===== src/rtl/ahb_src_slave_if_if.sv =====
// Bus bundle for the AHB2AHB source-side slave front end: AHB-Lite slave
// signals plus the single-command valid/ready link to the source controller.
interface ahb_src_slave_if_if #(
  parameter int unsigned ADDR_WIDTH = 32,
  parameter int unsigned DATA_WIDTH = 32
);
  // AHB-Lite slave side
  logic                  i_hsel;
  logic [1:0]            i_htrans;
  logic                  i_hwrite;
  logic [ADDR_WIDTH-1:0] i_haddr;
  logic [2:0]            i_hsize;
  logic [DATA_WIDTH-1:0] i_hwdata;
  logic                  i_hready;
  logic                  o_hreadyout;
  logic                  o_hresp;
  logic [DATA_WIDTH-1:0] o_hrdata;

  // Command link to the source controller
  logic                  o_rd0_wr1;
  logic [ADDR_WIDTH-1:0] o_addr;
  logic                  o_valid;
  logic [DATA_WIDTH-1:0] o_wr_data;
  logic                  i_ready;
  logic [DATA_WIDTH-1:0] i_rd_data;
  logic                  i_rd_valid;

  modport slave (
    input  i_hsel, i_htrans, i_hwrite, i_haddr, i_hsize, i_hwdata, i_hready,
    input  i_ready, i_rd_data, i_rd_valid,
    output o_hreadyout, o_hresp, o_hrdata,
    output o_rd0_wr1, o_addr, o_valid, o_wr_data
  );

  modport master (
    output i_hsel, i_htrans, i_hwrite, i_haddr, i_hsize, i_hwdata, i_hready,
    output i_ready, i_rd_data, i_rd_valid,
    input  o_hreadyout, o_hresp, o_hrdata,
    input  o_rd0_wr1, o_addr, o_valid, o_wr_data
  );
endinterface


===== src/rtl/ahb_src_slave_if.sv =====
// AHB-Lite slave front end for the source clock domain of the AHB2AHB bridge.
// Turns each accepted AHB transfer into one valid/ready command for the source
// controller and stalls the data phase until the write is taken or the read
// data returns. Illegal size/alignment gets a two-cycle ERROR response.
// Optional read-response timeout: define AHB_SRC_TIMEOUT_EN.
module ahb_src_slave_if #(
  parameter int unsigned ADDR_WIDTH     = 32,
  parameter int unsigned DATA_WIDTH     = 32,
  parameter int unsigned TIMEOUT_CYCLES = 1024
) (
  input logic               i_clk_src,
  input logic               i_rstn_src,
  ahb_src_slave_if_if.slave bus
);

  localparam int unsigned MAX_SIZE = $clog2(DATA_WIDTH / 8);
  localparam int unsigned CNT_W    = $clog2(TIMEOUT_CYCLES + 1);

`ifdef AHB_SRC_TIMEOUT_EN
  localparam bit TIMEOUT_EN = 1'b1;
`else
  // Counter below has no observable effect and is pruned in this build.
  localparam bit TIMEOUT_EN = 1'b0;
`endif

  typedef enum logic [2:0] {
    S_IDLE,
    S_WR_DATA,
    S_WR_PUSH,
    S_RD_REQ,
    S_RD_WAIT,
    S_ERR1,
    S_ERR2
  } state_t;

  state_t           state;
  logic [CNT_W-1:0] wait_cnt;

  logic                  active_c;
  logic                  accept_c;
  logic                  size_err_c;
  logic                  align_err_c;
  logic                  timeout_c;
  logic [ADDR_WIDTH-1:0] align_mask_c;

  // Address-phase qualification and legality of the requested transfer
  assign active_c     = bus.i_hsel && bus.i_hready &&
                        (bus.i_htrans == 2'b10 || bus.i_htrans == 2'b11);
  assign accept_c     = active_c && (state == S_IDLE);
  assign size_err_c   = bus.i_hsize > 3'(MAX_SIZE);
  assign align_mask_c = ~({ADDR_WIDTH{1'b1}} << bus.i_hsize);
  assign align_err_c  = |(bus.i_haddr & align_mask_c);

  // Timeout fires on the edge that would bring the count to TIMEOUT_CYCLES
  assign timeout_c = TIMEOUT_EN && (wait_cnt == CNT_W'(TIMEOUT_CYCLES - 1));

  // Transfer FSM with registered bus and command outputs
  always_ff @(posedge i_clk_src) begin
    if (!i_rstn_src) begin
      state           <= S_IDLE;
      wait_cnt        <= '0;
      bus.o_hreadyout <= 1'b1;
      bus.o_hresp     <= 1'b0;
      bus.o_hrdata    <= '0;
      bus.o_valid     <= 1'b0;
      bus.o_rd0_wr1   <= 1'b1;
      bus.o_addr      <= '0;
      bus.o_wr_data   <= '0;
    end else begin
      case (state)
        S_IDLE: begin
          if (accept_c) begin
            bus.o_hreadyout <= 1'b0;
            if (size_err_c || align_err_c) begin
              bus.o_hresp <= 1'b1;
              state       <= S_ERR1;
            end else begin
              bus.o_addr <= bus.i_haddr;
              if (bus.i_hwrite) begin
                state <= S_WR_DATA;
              end else begin
                bus.o_valid   <= 1'b1;
                bus.o_rd0_wr1 <= 1'b0;
                state         <= S_RD_REQ;
              end
            end
          end
        end

        // Write data is only valid in the data phase, one cycle after accept
        S_WR_DATA: begin
          bus.o_wr_data <= bus.i_hwdata;
          bus.o_valid   <= 1'b1;
          state         <= S_WR_PUSH;
        end

        S_WR_PUSH: begin
          if (bus.i_ready) begin
            bus.o_valid     <= 1'b0;
            bus.o_hreadyout <= 1'b1;
            state           <= S_IDLE;
          end
        end

        S_RD_REQ: begin
          if (bus.i_ready) begin
            bus.o_valid <= 1'b0;
            wait_cnt    <= '0;
            state       <= S_RD_WAIT;
          end
        end

        // A response arriving on the timeout edge still wins
        S_RD_WAIT: begin
          if (bus.i_rd_valid) begin
            bus.o_hrdata    <= bus.i_rd_data;
            bus.o_hreadyout <= 1'b1;
            bus.o_rd0_wr1   <= 1'b1;
            state           <= S_IDLE;
          end else if (timeout_c) begin
            bus.o_rd0_wr1 <= 1'b1;
            bus.o_hresp   <= 1'b1;
            state         <= S_ERR1;
          end else begin
            wait_cnt <= wait_cnt + CNT_W'(1);
          end
        end

        S_ERR1: begin
          bus.o_hreadyout <= 1'b1;
          state           <= S_ERR2;
        end

        S_ERR2: begin
          bus.o_hresp <= 1'b0;
          state       <= S_IDLE;
        end

        default: begin
          bus.o_hreadyout <= 1'b1;
          bus.o_hresp     <= 1'b0;
          bus.o_valid     <= 1'b0;
          bus.o_rd0_wr1   <= 1'b1;
          state           <= S_IDLE;
        end
      endcase
    end
  end

endmodule


===== src/flat_wrapper.sv =====
// flat-port wrapper written by rule: the top's interface ports become plain ports
module ahb_src_slave_if_flat 
#(
  parameter int unsigned ADDR_WIDTH     = 32,
  parameter int unsigned DATA_WIDTH     = 32,
  parameter int unsigned TIMEOUT_CYCLES = 1024
)
  (i_clk_src, i_rstn_src, bus_i_hsel, bus_i_htrans, bus_i_hwrite, bus_i_haddr, bus_i_hsize, bus_i_hwdata, bus_i_hready, bus_i_ready, bus_i_rd_data, bus_i_rd_valid, bus_o_hreadyout, bus_o_hresp, bus_o_hrdata, bus_o_rd0_wr1, bus_o_addr, bus_o_valid, bus_o_wr_data);
  ahb_src_slave_if_if #(.ADDR_WIDTH(ADDR_WIDTH), .DATA_WIDTH(DATA_WIDTH)) bus_i ();
  input logic i_clk_src;
  input logic i_rstn_src;
  input wire logic [$bits(bus_i.i_hsel)-1:0] bus_i_hsel;
  input wire logic [$bits(bus_i.i_htrans)-1:0] bus_i_htrans;
  input wire logic [$bits(bus_i.i_hwrite)-1:0] bus_i_hwrite;
  input wire logic [$bits(bus_i.i_haddr)-1:0] bus_i_haddr;
  input wire logic [$bits(bus_i.i_hsize)-1:0] bus_i_hsize;
  input wire logic [$bits(bus_i.i_hwdata)-1:0] bus_i_hwdata;
  input wire logic [$bits(bus_i.i_hready)-1:0] bus_i_hready;
  input wire logic [$bits(bus_i.i_ready)-1:0] bus_i_ready;
  input wire logic [$bits(bus_i.i_rd_data)-1:0] bus_i_rd_data;
  input wire logic [$bits(bus_i.i_rd_valid)-1:0] bus_i_rd_valid;
  output wire logic [$bits(bus_i.o_hreadyout)-1:0] bus_o_hreadyout;
  output wire logic [$bits(bus_i.o_hresp)-1:0] bus_o_hresp;
  output wire logic [$bits(bus_i.o_hrdata)-1:0] bus_o_hrdata;
  output wire logic [$bits(bus_i.o_rd0_wr1)-1:0] bus_o_rd0_wr1;
  output wire logic [$bits(bus_i.o_addr)-1:0] bus_o_addr;
  output wire logic [$bits(bus_i.o_valid)-1:0] bus_o_valid;
  output wire logic [$bits(bus_i.o_wr_data)-1:0] bus_o_wr_data;
  assign bus_i.i_hsel = bus_i_hsel;
  assign bus_i.i_htrans = bus_i_htrans;
  assign bus_i.i_hwrite = bus_i_hwrite;
  assign bus_i.i_haddr = bus_i_haddr;
  assign bus_i.i_hsize = bus_i_hsize;
  assign bus_i.i_hwdata = bus_i_hwdata;
  assign bus_i.i_hready = bus_i_hready;
  assign bus_i.i_ready = bus_i_ready;
  assign bus_i.i_rd_data = bus_i_rd_data;
  assign bus_i.i_rd_valid = bus_i_rd_valid;
  assign bus_o_hreadyout = bus_i.o_hreadyout;
  assign bus_o_hresp = bus_i.o_hresp;
  assign bus_o_hrdata = bus_i.o_hrdata;
  assign bus_o_rd0_wr1 = bus_i.o_rd0_wr1;
  assign bus_o_addr = bus_i.o_addr;
  assign bus_o_valid = bus_i.o_valid;
  assign bus_o_wr_data = bus_i.o_wr_data;
  ahb_src_slave_if #(.ADDR_WIDTH(ADDR_WIDTH), .DATA_WIDTH(DATA_WIDTH), .TIMEOUT_CYCLES(TIMEOUT_CYCLES)) u_core (.i_clk_src(i_clk_src), .i_rstn_src(i_rstn_src), .bus(bus_i));
endmodule

===== config.mk =====
export PLATFORM = asap7
export DESIGN_NAME = ahb_src_slave_if_flat
export DESIGN_NICKNAME = d
export VERILOG_FILES = /design/src/rtl/ahb_src_slave_if_if.sv /design/src/rtl/ahb_src_slave_if.sv /design/src/flat_wrapper.sv
export SDC_FILE = /design/constraint.sdc
export NUM_CORES = 1
export LEC_CHECK = 0
export BUFFER_PORTS_ARGS = -buffer_cell BUFx2_ASAP7_75t_R
export CELL_PAD_IN_SITES_DETAIL_PLACEMENT = 2
export CELL_PAD_IN_SITES_GLOBAL_PLACEMENT = 2
export CORE_UTILIZATION = 30
export CORNER = TC
export DETAILED_ROUTE_END_ITERATION = 7
export GPL_TIMING_DRIVEN = 0
export HOLD_SLACK_MARGIN = 10.0
export PLACE_DENSITY = 0.79
export SLEW_MARGIN = 0
export SYNTH_ARGS = -nofsm -noshare
export SYNTH_HDL_FRONTEND = slang
export SYNTH_SLANG_ARGS = --single-unit
export TNS_END_PERCENT = 5

===== constraint.sdc =====
# times in ps, capacitances in fF
create_clock -name i_clk_src -period 330 [get_ports i_clk_src]
set_input_delay 33 -clock i_clk_src [delete_from_list [all_inputs] [get_ports i_clk_src]]
set_output_delay 33 -clock i_clk_src [all_outputs]
set_load 10 [all_outputs]

==> results of run 1 <==
[cells in the final DEF (no fill, tap or decap), drive strengths merged]
master and n:
OR4 1, NAND2 72, AOI21 1, OR3 2, DFFHQN 103, AND2 6, OR2 2, AO21 41
BUF 452, AO221 1, INV 108, AO22 1, OA21 2, NAND3 1, OAI21 3, OA211 99
NOR2 4, AND3 3, AND4 2, AOI221 1
[cells by family (layout without fill, tap and decap cells)]
| logic type | Yosys count | count (layout) | share of synthesized area (%) |
|---|---|---|---|
| compound gates | 149 | 149 | 25.81 |
| buf+inv | 140 | 560 | 13.14 |
| flops | 103 | 103 | 47.56 |
| simple gates | 93 | 93 | 13.48 |
[layout make-up]
class	instances	area share (%)
Multi-Input combinational cell	242	25.41
Timing Repair Buffer	404	30.16
Inverter	104	4.658
Sequential cell	103	30.76
Buffer	36	3.837
Clock inverter	4	0.4330
Tap cell	106	3.165
Clock buffer	12	1.583
[report_power, final]
| group | switching [uW] | internal, uW |
|---|---|---|
| Combinational | 560 | 335 |
| Clock | 137 | 95.9 |
| Sequential | 43.8 | 523 |
| Total | 741 | 954 |
[layer usage]
layer,up-vias,part of all wire [%]
M7,-,0
M3,336,52
M5,0,3.6
M1,2413,-
M4,102,8.6
M2,3265,36
M6,0,0
[per-stage QoR]
stage / cell area [sq um] / power (uW) / worst slack (ps)
2_1_floorplan: 63.15 / 1254 / 83.28
5_1_grt: 97.66 / 1745 / 50.61
3_3_place_gp: 81.18 / 1413 / 71.38
3_5_place_dp: 81.18 / 1424 / 69.61
4_1_cts: 95.11 / 1675 / 67.85
6_report: 97.66 / 1695 / 57.01
[flip-flops by register name, indices dropped and copies added (netlist names)]
signal / flops
u_core.bus.o_wr_data: 32
u_core.bus.o_addr: 32
u_core.bus.o_rd0_wr1: 1
u_core.bus.o_hreadyout: 1
u_core.state: 3
u_core.bus.o_hresp: 1
u_core.bus.o_hrdata: 32
u_core.bus.o_valid: 1
[path summary, 6_finish.rpt]
| check | startpoint | endpoint | cells after the start |
|---|---|---|---|
| worst max register to register | u_core.state[0]$_SDFFE_PN0P_ | u_core.bus.o_addr[1]$_SDFFE_PN0P_ | 7 |
| worst min-delay path | i_rstn_src | u_core.bus.o_wr_data[19]$_SDFFE_PN0P_ | 2 |
| worst max-delay path | u_core.state[0]$_SDFFE_PN0P_ | u_core.bus.o_addr[1]$_SDFFE_PN0P_ | 7 |
| worst min register to register | u_core.bus.o_rd0_wr1$_SDFFE_PN1P_ | u_core.bus.o_rd0_wr1$_SDFFE_PN1P_ | 1 |
[worst register-to-register path: cells and delay by family (launching register included)]
family	cells	stage delay (ps)
simple gates	3	87
flops	1	80
buf+inv	3	67
compound gates	1	29
[timing repair]
action	CTS	global route
hold buffers	164	35
gates resized for setup	0	0
endpoints found under the setup margin	0	0
hold endpoints to repair	100	19
==> metrics.txt, run 1 <==
status=complete, no violations; drt total wl=2469 microns; delay-heaviest family, CP=simple AND/OR/NAND/NOR gates; maxcap violations=0; GR Util M2=20.58%; Commonest cells post-synth=104 x INVx1, 103 x DFFHQNx1, 99 x OA211x2, 71 x NAND2x1, 40 x AO21x1; global-route wire length before repair=3465 microns; M2 wire length=892 microns; RSZ-0062 raised after global routing=false; skew final=4.513 ps; Clock Path Buffers=2; R2R setup slack=57 ps; Area growth syn-to-layout=54.65%; GRT Total Usage=10.25%; CTS tree=built; Fin Setup TNS=0 ps; FF+latch area=30.03 sq um; slowest CP cell=DFFHQNx1; top-count cell post-synth=INVx1; clk slew on worst S/H paths=33 ps; M4 routed WL=213 microns; Max Slew Vio Count=0; synthesized net count=593; Pre-antenna DRT Iters=4; Hold Worst Slack=13.78 ps; DRC Markers=0; CP Class=flop to flop; I/O pin cnt=208; cells after synthesis=485; Yosys reg bits=103; M3 WL=1274 microns; min cycle time layout=273.0 ps; Distinct cells, synth=28; Synth Flop Type=DFFHQNx1; Clk Latency, worst-skew pair=68 ps; Post-CTS Setup Bufs=0; die area=272.5 sq um; CP Data Required Time=387 ps; register area share after synthesis=47.56%; fmax=3663 MHz; die width=16.51 microns; leading area contributor after synthesis=DFFHQNx1; clock sink count=103; H-Tree Depth=3; critical path, cell by cell=AND3x4 -> NAND2x2 -> OR2x6 -> BUFx12f -> BUFx4f -> OA211x2 -> BUFx2; PwrDens=17360 nW/um^2; core area=207.1 sq um; Yosys warnings=1; Starting Density=30.49%; Critical Path AT=330 ps; clock root buffer master=BUFx4; CP max stage delay=80 ps; Post-Route Utilization=47.16%; Startpoint Class=flop; worst-path fanout max=10; worst-margin pin slew=75.84 ps; FFs w/ async S/R, synth=0%; class of the worst hold path=input pin to flop; vias in the first global route=6334; DR WL/cell=2.442 microns; routed vias/inst=6.049; fillcell total=1461; Max-slew headroom=76.30%; Cell Area, Synth=63.15 sq um; Final setup viols=0; Port-buffer cells=205; cts bufs inserted=9; Global Route M3 Usage=22.16%; CP Capture Type=flop; Synth area leaders=DFFHQNx1 48%, OA211x2 18%, NAND2x1 9.8%, INVx1 7.2%, AO21x1 5.5%; M4 usage=4.206%; footprint of the multi-input gates=24.82 sq um; Remaining Overflow, GRT=0; Pleak=0.09722 uW; top cell type's share of synthesized area=47.56%; Tcrit/Tclk final=82.72%; die height=16.51 microns; GR peak layer=M3; Antenna Violating Nets Remaining=0; Buf/Inv on CP=3; row count=53; gpl congestion=0.5405; Worst VDD drop=3802 uV; Post-DP HPWL=1455 microns; Post-Layout Cell Count=1011; largest net degree at the start of global routing=18; Post-Place Cells=796; Initial DRC Count=104; n_diodes=0; Synth Area per Inst=0.1302 sq um; ratio of cells with drive above 1 in the final layout=62.76%; # nets final=1008; final hold vios=0; vias post-DR=6116
(Power assumes the default switching activity.)
==> run 2: changes to the inputs <==
==> constraint.sdc (replaced) <==
# times in ps, capacitances in fF
create_clock -name i_clk_src -period 260 [get_ports i_clk_src]
set_input_delay 26 -clock i_clk_src [delete_from_list [all_inputs] [get_ports i_clk_src]]
set_output_delay 26 -clock i_clk_src [all_outputs]
set_load 10 [all_outputs]
==> metrics.txt, run 2 (synthesis results as in run 1) <==
status=complete, no violations; Pleak=0.09878 uW; clock root buffer master=BUFx4; # nets final=1018; skew final=4.742 ps; final worst slack=4.587 ps; largest net degree at the start of global routing=18; worst-margin pin slew=71.71 ps; GRT Total Usage=10.20%; global-route wire length before repair=3446 microns; Post-Layout Cell Count=1021; CP Data Required Time=318 ps; Starting Density=30.49%; Post-Route Utilization=47.59%; Final setup viols=0; GR peak layer=M3; Remaining Overflow, GRT=0; vias post-DR=6146; most frequent cells in the layout=433 x BUFx2, 104 x INVx1, 102 x DFFHQNx1; CTS tree=built; Max Slew Vio Count=0; Post-DP HPWL=1455 microns; Global Route M3 Usage=22.01%; RSZ-0062 raised after global routing=true; Startpoint Class=flop; Area growth syn-to-layout=56.08%; die area=272.5 sq um; Fin Setup TNS=0 ps; Critical Path AT=313 ps; routed vias/inst=6.020; FF+latch area=30.05 sq um; H-Tree Depth=3; Clk Latency, worst-skew pair=68 ps; Initial DRC Count=126; row count=53; core area=207.1 sq um; M2 wire length=893 microns; final hold vios=0; Pre-antenna DRT Iters=3; GR Util M2=20.60%; fillcell total=1469; die height=16.51 microns; Hold Worst Slack=17.81 ps; slowest CP cell=DFFHQNx1; maxcap violations=0; M4 routed WL=205 microns; Worst VDD drop=4898 uV; n_diodes=0; CP Capture Type=flop; fmax=3915 MHz; Post-Place Cells=796; cts bufs inserted=9; DR WL/cell=2.406 microns; vias in the first global route=6328; critical path, cell by cell=BUFx6f -> NAND2x1 -> OR3x1 -> BUFx6f -> BUFx4f -> NAND2x1 -> OA211x2; Max-slew headroom=77.59%; Port-buffer cells=205; I/O pin cnt=208; footprint of the multi-input gates=24.82 sq um; ratio of cells with drive above 1 in the final layout=63.28%; Tcrit/Tclk final=98.24%; Buf/Inv on CP=3; clock sink count=103; class of the worst hold path=input pin to flop; min cycle time layout=255.4 ps; clk slew on worst S/H paths=33 ps; DP Worst Slack=-0.3902 ps; M3 WL=1266 microns; M4 usage=4.236%; delay-heaviest family, CP=buffers and inverters; die width=16.51 microns; DRC Markers=0; Antenna Violating Nets Remaining=0; Clock Path Buffers=2; PwrDens=22180 nW/um^2; CP Class=flop to flop; top flop regs=u_core.bus.o_addr: 32 flops, u_core.bus.o_hrdata: 32 flops, u_core.bus.o_wr_data: 32 flops; worst-path fanout max=10; drt total wl=2457 microns; most common cell after layout, fill and taps aside=BUFx2; gpl congestion=0.5405; CP max stage delay=65 ps
run 2: power breakdown:
group | switching (uW) | internal (uW)
Sequential | 54.6 | 665
Combinational | 720 | 449
Clock | 176 | 122
run 2: per-stage QoR:
| stage | power [uW] | cell area, sq um |
|---|---|---|
| 2_1_floorplan | 1592 | 63.15 |
| 3_3_place_gp | 1793 | 81.18 |
| 3_5_place_dp | 1808 | 81.18 |
| 4_1_cts | 2130 | 95.12 |
| 5_1_grt | 2248 | 98.56 |
| 6_report | 2186 | 98.56 |
run 2: final cells by class:
class / count / share of cell area (%)
Clock buffer: 12 / 1.568
Multi-Input combinational cell: 242 / 25.18
Inverter: 104 / 4.615
Buffer: 36 / 3.891
Timing Repair Buffer: 414 / 30.70
Sequential cell: 103 / 30.49
Tap cell: 106 / 3.136
Clock inverter: 4 / 0.4290
run 2: worst min-delay path: cells and delay by family:
kind,cells,cell delay [ps]
buffers and inverters,3,49
AOI/OAI and AO/OA,1,30
run 2: final timing paths:
path / start / to / slack (ps) / cells past startpoint
setup / recovery: u_core.state[1]$_SDFFE_PN0P_ / u_core.bus.o_hrdata[13]$_SDFFE_PN0P_ / 5 / 7
hold / removal: bus_i_hwdata[24] / u_core.bus.o_wr_data[24]$_SDFFE_PN0P_ / 18 / 4
setup reg to reg: u_core.state[1]$_SDFFE_PN0P_ / u_core.bus.o_hrdata[13]$_SDFFE_PN0P_ / 5 / 7
hold reg to reg: u_core.bus.o_rd0_wr1$_SDFFE_PN1P_ / u_core.bus.o_rd0_wr1$_SDFFE_PN1P_ / 54 / 1
run 2: repair_timing:
item | 4_1_cts | 5_1_grt
resized for setup | 1 | 3
gates cloned | 0 | 0
hold endpoints to repair | 101 | 39
endpoints found under the setup margin | 15 | 45
hold buffers | 164 | 40
setup buffers | 0 | 5
run 2: layer usage:
| metal | share of wire, % | vias to the layer above |
|---|---|---|
| M5 | 3.7 | 0 |
| M1 | - | 2433 |
| M6 | 0 | 0 |
| M4 | 8.3 | 102 |
| M7 | 0 | - |
| M2 | 36 | 3290 |
| M3 | 52 | 321 |
==> run 3: changes to the inputs <==
--- a/config.mk
+++ b/config.mk
@@ -13,7 +13,7 @@
 export DETAILED_ROUTE_END_ITERATION = 7
 export GPL_TIMING_DRIVEN = 0
 export HOLD_SLACK_MARGIN = 10.0
-export PLACE_DENSITY = 0.79
+export PLACE_DENSITY = 0.78
 export SLEW_MARGIN = 0
 export SYNTH_ARGS = -nofsm -noshare
 export SYNTH_HDL_FRONTEND = slang
==> metrics.txt, run 3 (synthesis results as in run 1) <==
status=complete, no violations; gpl congestion=0.5447; CTS tree=built; die width=16.51 microns; die area=272.5 sq um; clock sink count=103; critical path, cell by cell=BUFx3 -> AND3x4 -> NAND2x2 -> OR2x6 -> BUFx12f -> BUFx12f -> NAND2x1 -> OA211x2; largest net degree at the start of global routing=17; Clock Path Buffers=2; Critical Path AT=308 ps; Overall Power=2190 uW; Starting Density=30.49%; # nets final=1017; R2R setup slack=6 ps; class of the worst hold path=input pin to flop; Remaining Overflow, GRT=0; Pre-antenna DRT Iters=4; fmax=3936 MHz; PwrDens=22210 nW/um^2; routed vias/inst=6.056; vias post-DR=6177; CP Class=flop to flop; Max-slew headroom=76.42%; row count=53; vias in the first global route=6352; Clk Latency, worst-skew pair=67 ps; DP Worst Slack=-2.917 ps; worst-path fanout max=10; post-place instance area=81.18 sq um; final hold vios=0; DRC Markers=0; maxcap violations=0; global-route wire length before repair=3387 microns; slowest CP cell=DFFHQNx1; Worst VDD drop=6220 uV; drt total wl=2474 microns; most frequent cells in the layout=430 x BUFx2, 104 x INVx1, 102 x DFFHQNx1; H-Tree Depth=3; CP Data Required Time=314 ps; CP max stage delay=63 ps; Port-buffer cells=205; I/O pin cnt=208; DR WL/cell=2.425 microns; Startpoint Class=flop; clk slew on worst S/H paths=32 ps; Tcrit/Tclk final=97.72%; Area growth syn-to-layout=56.13%; Antenna Violating Nets Remaining=0; skew final=4.619 ps; post-route cell area=98.59 sq um; n_diodes=0; final worst slack=5.922 ps; Post-DP HPWL=1443 microns; Initial DRC Count=110; min cycle time layout=254.1 ps; CP most frequent cell=BUFx12f; CP Capture Type=flop; cts bufs inserted=9; die height=16.51 microns; GRT Total Usage=10.04%; worst-margin pin slew=75.46 ps; Max Slew Vio Count=0; clock root buffer master=BUFx4; most common cell after layout, fill and taps aside=BUFx2; Final setup viols=0; Pleak=0.09897 uW; top flop regs=u_core.bus.o_addr: 32 flops, u_core.bus.o_hrdata: 32 flops, u_core.bus.o_wr_data: 32 flops; ratio of cells with drive above 1 in the final layout=63.24%; core area=207.1 sq um
[run 3: cell types whose count changed in the layout (fill, tap and decap cells not counted), sizes merged]
cell  change
INV       -2
BUF       +1
[run 3: metal layers]
layer	wire, microns	up-vias	track usage [%]	part of all wire (%)
M3	1283	336	22.19	52
M7	0	-	0	0
M1	-	2431	-	-
M4	209	106	4.646	8.4
M6	0	0	0	0
M2	886	3304	19.11	36
M5	94	0	2.568	3.8
[run 3: path summary, 6_finish.rpt]
path,startpoint,cells after the start,end
hold / removal,bus_i_htrans[1],4,u_core.state[0]$_SDFFE_PN0P_
setup reg to reg,u_core.state[1]$_SDFFE_PN0P_,8,u_core.bus.o_addr[4]$_SDFFE_PN0P_
setup / recovery,u_core.state[1]$_SDFFE_PN0P_,8,u_core.bus.o_addr[4]$_SDFFE_PN0P_
hold reg to reg,u_core.bus.o_rd0_wr1$_SDFFE_PN1P_,1,u_core.bus.o_rd0_wr1$_SDFFE_PN1P_
[run 3: area by class of cell]
| cell class | count | area (sq um) |
|---|---|---|
| Tap cell | 106 | 3.091 |
| Multi-Input combinational cell | 242 | 24.82 |
| Timing Repair Buffer | 413 | 30.21 |
| Sequential cell | 103 | 30.05 |
| Fill cell | 1487 | 108.5 |
| Clock inverter | 2 | 0.2041 |
| Buffer | 36 | 3.805 |
| Clock buffer | 14 | 1.866 |
| Inverter | 104 | 4.549 |
[run 3: power breakdown]
| part | leakage (uW) | internal (uW) | switching [uW] |
|---|---|---|---|
| logic | 0.0735 | 447 | 717 |
| clock network | 0.00269 | 140 | 167 |
| registers | 0.0228 | 665 | 54.1 |
| total | 0.0990 | 1250 | 938 |
[run 3: metrics by stage]
stage          utilization [%]  TNS (ps)  hold slack, ps  cells
2_1_floorplan                -         0           38.05    485
3_3_place_gp             39.20         0           54.30    796
3_5_place_dp             39.20    -92.03           56.71    796
4_1_cts                  45.98         0          -14.18    976
5_1_grt                  47.61    -10.26           11.65   1020
6_report                 47.61         0           11.38   1020
[run 3: timing repair]
action,CTS,global route
gates resized for setup,1,2
endpoints found under the hold margin,101,42
hold buffers,164,37
cloned,0,0
pin swaps,0,1
setup buffers,0,7
setup endpoints to repair,56,76
[run 3: worst max-delay path, delay by kind of cell (launching register included)]
family | cells | cell delay, ps
buffers and inverters | 3 | 65
DFF | 1 | 63
and+or+nand+nor | 4 | 78
AOI/OAI and AO/OA | 1 | 30
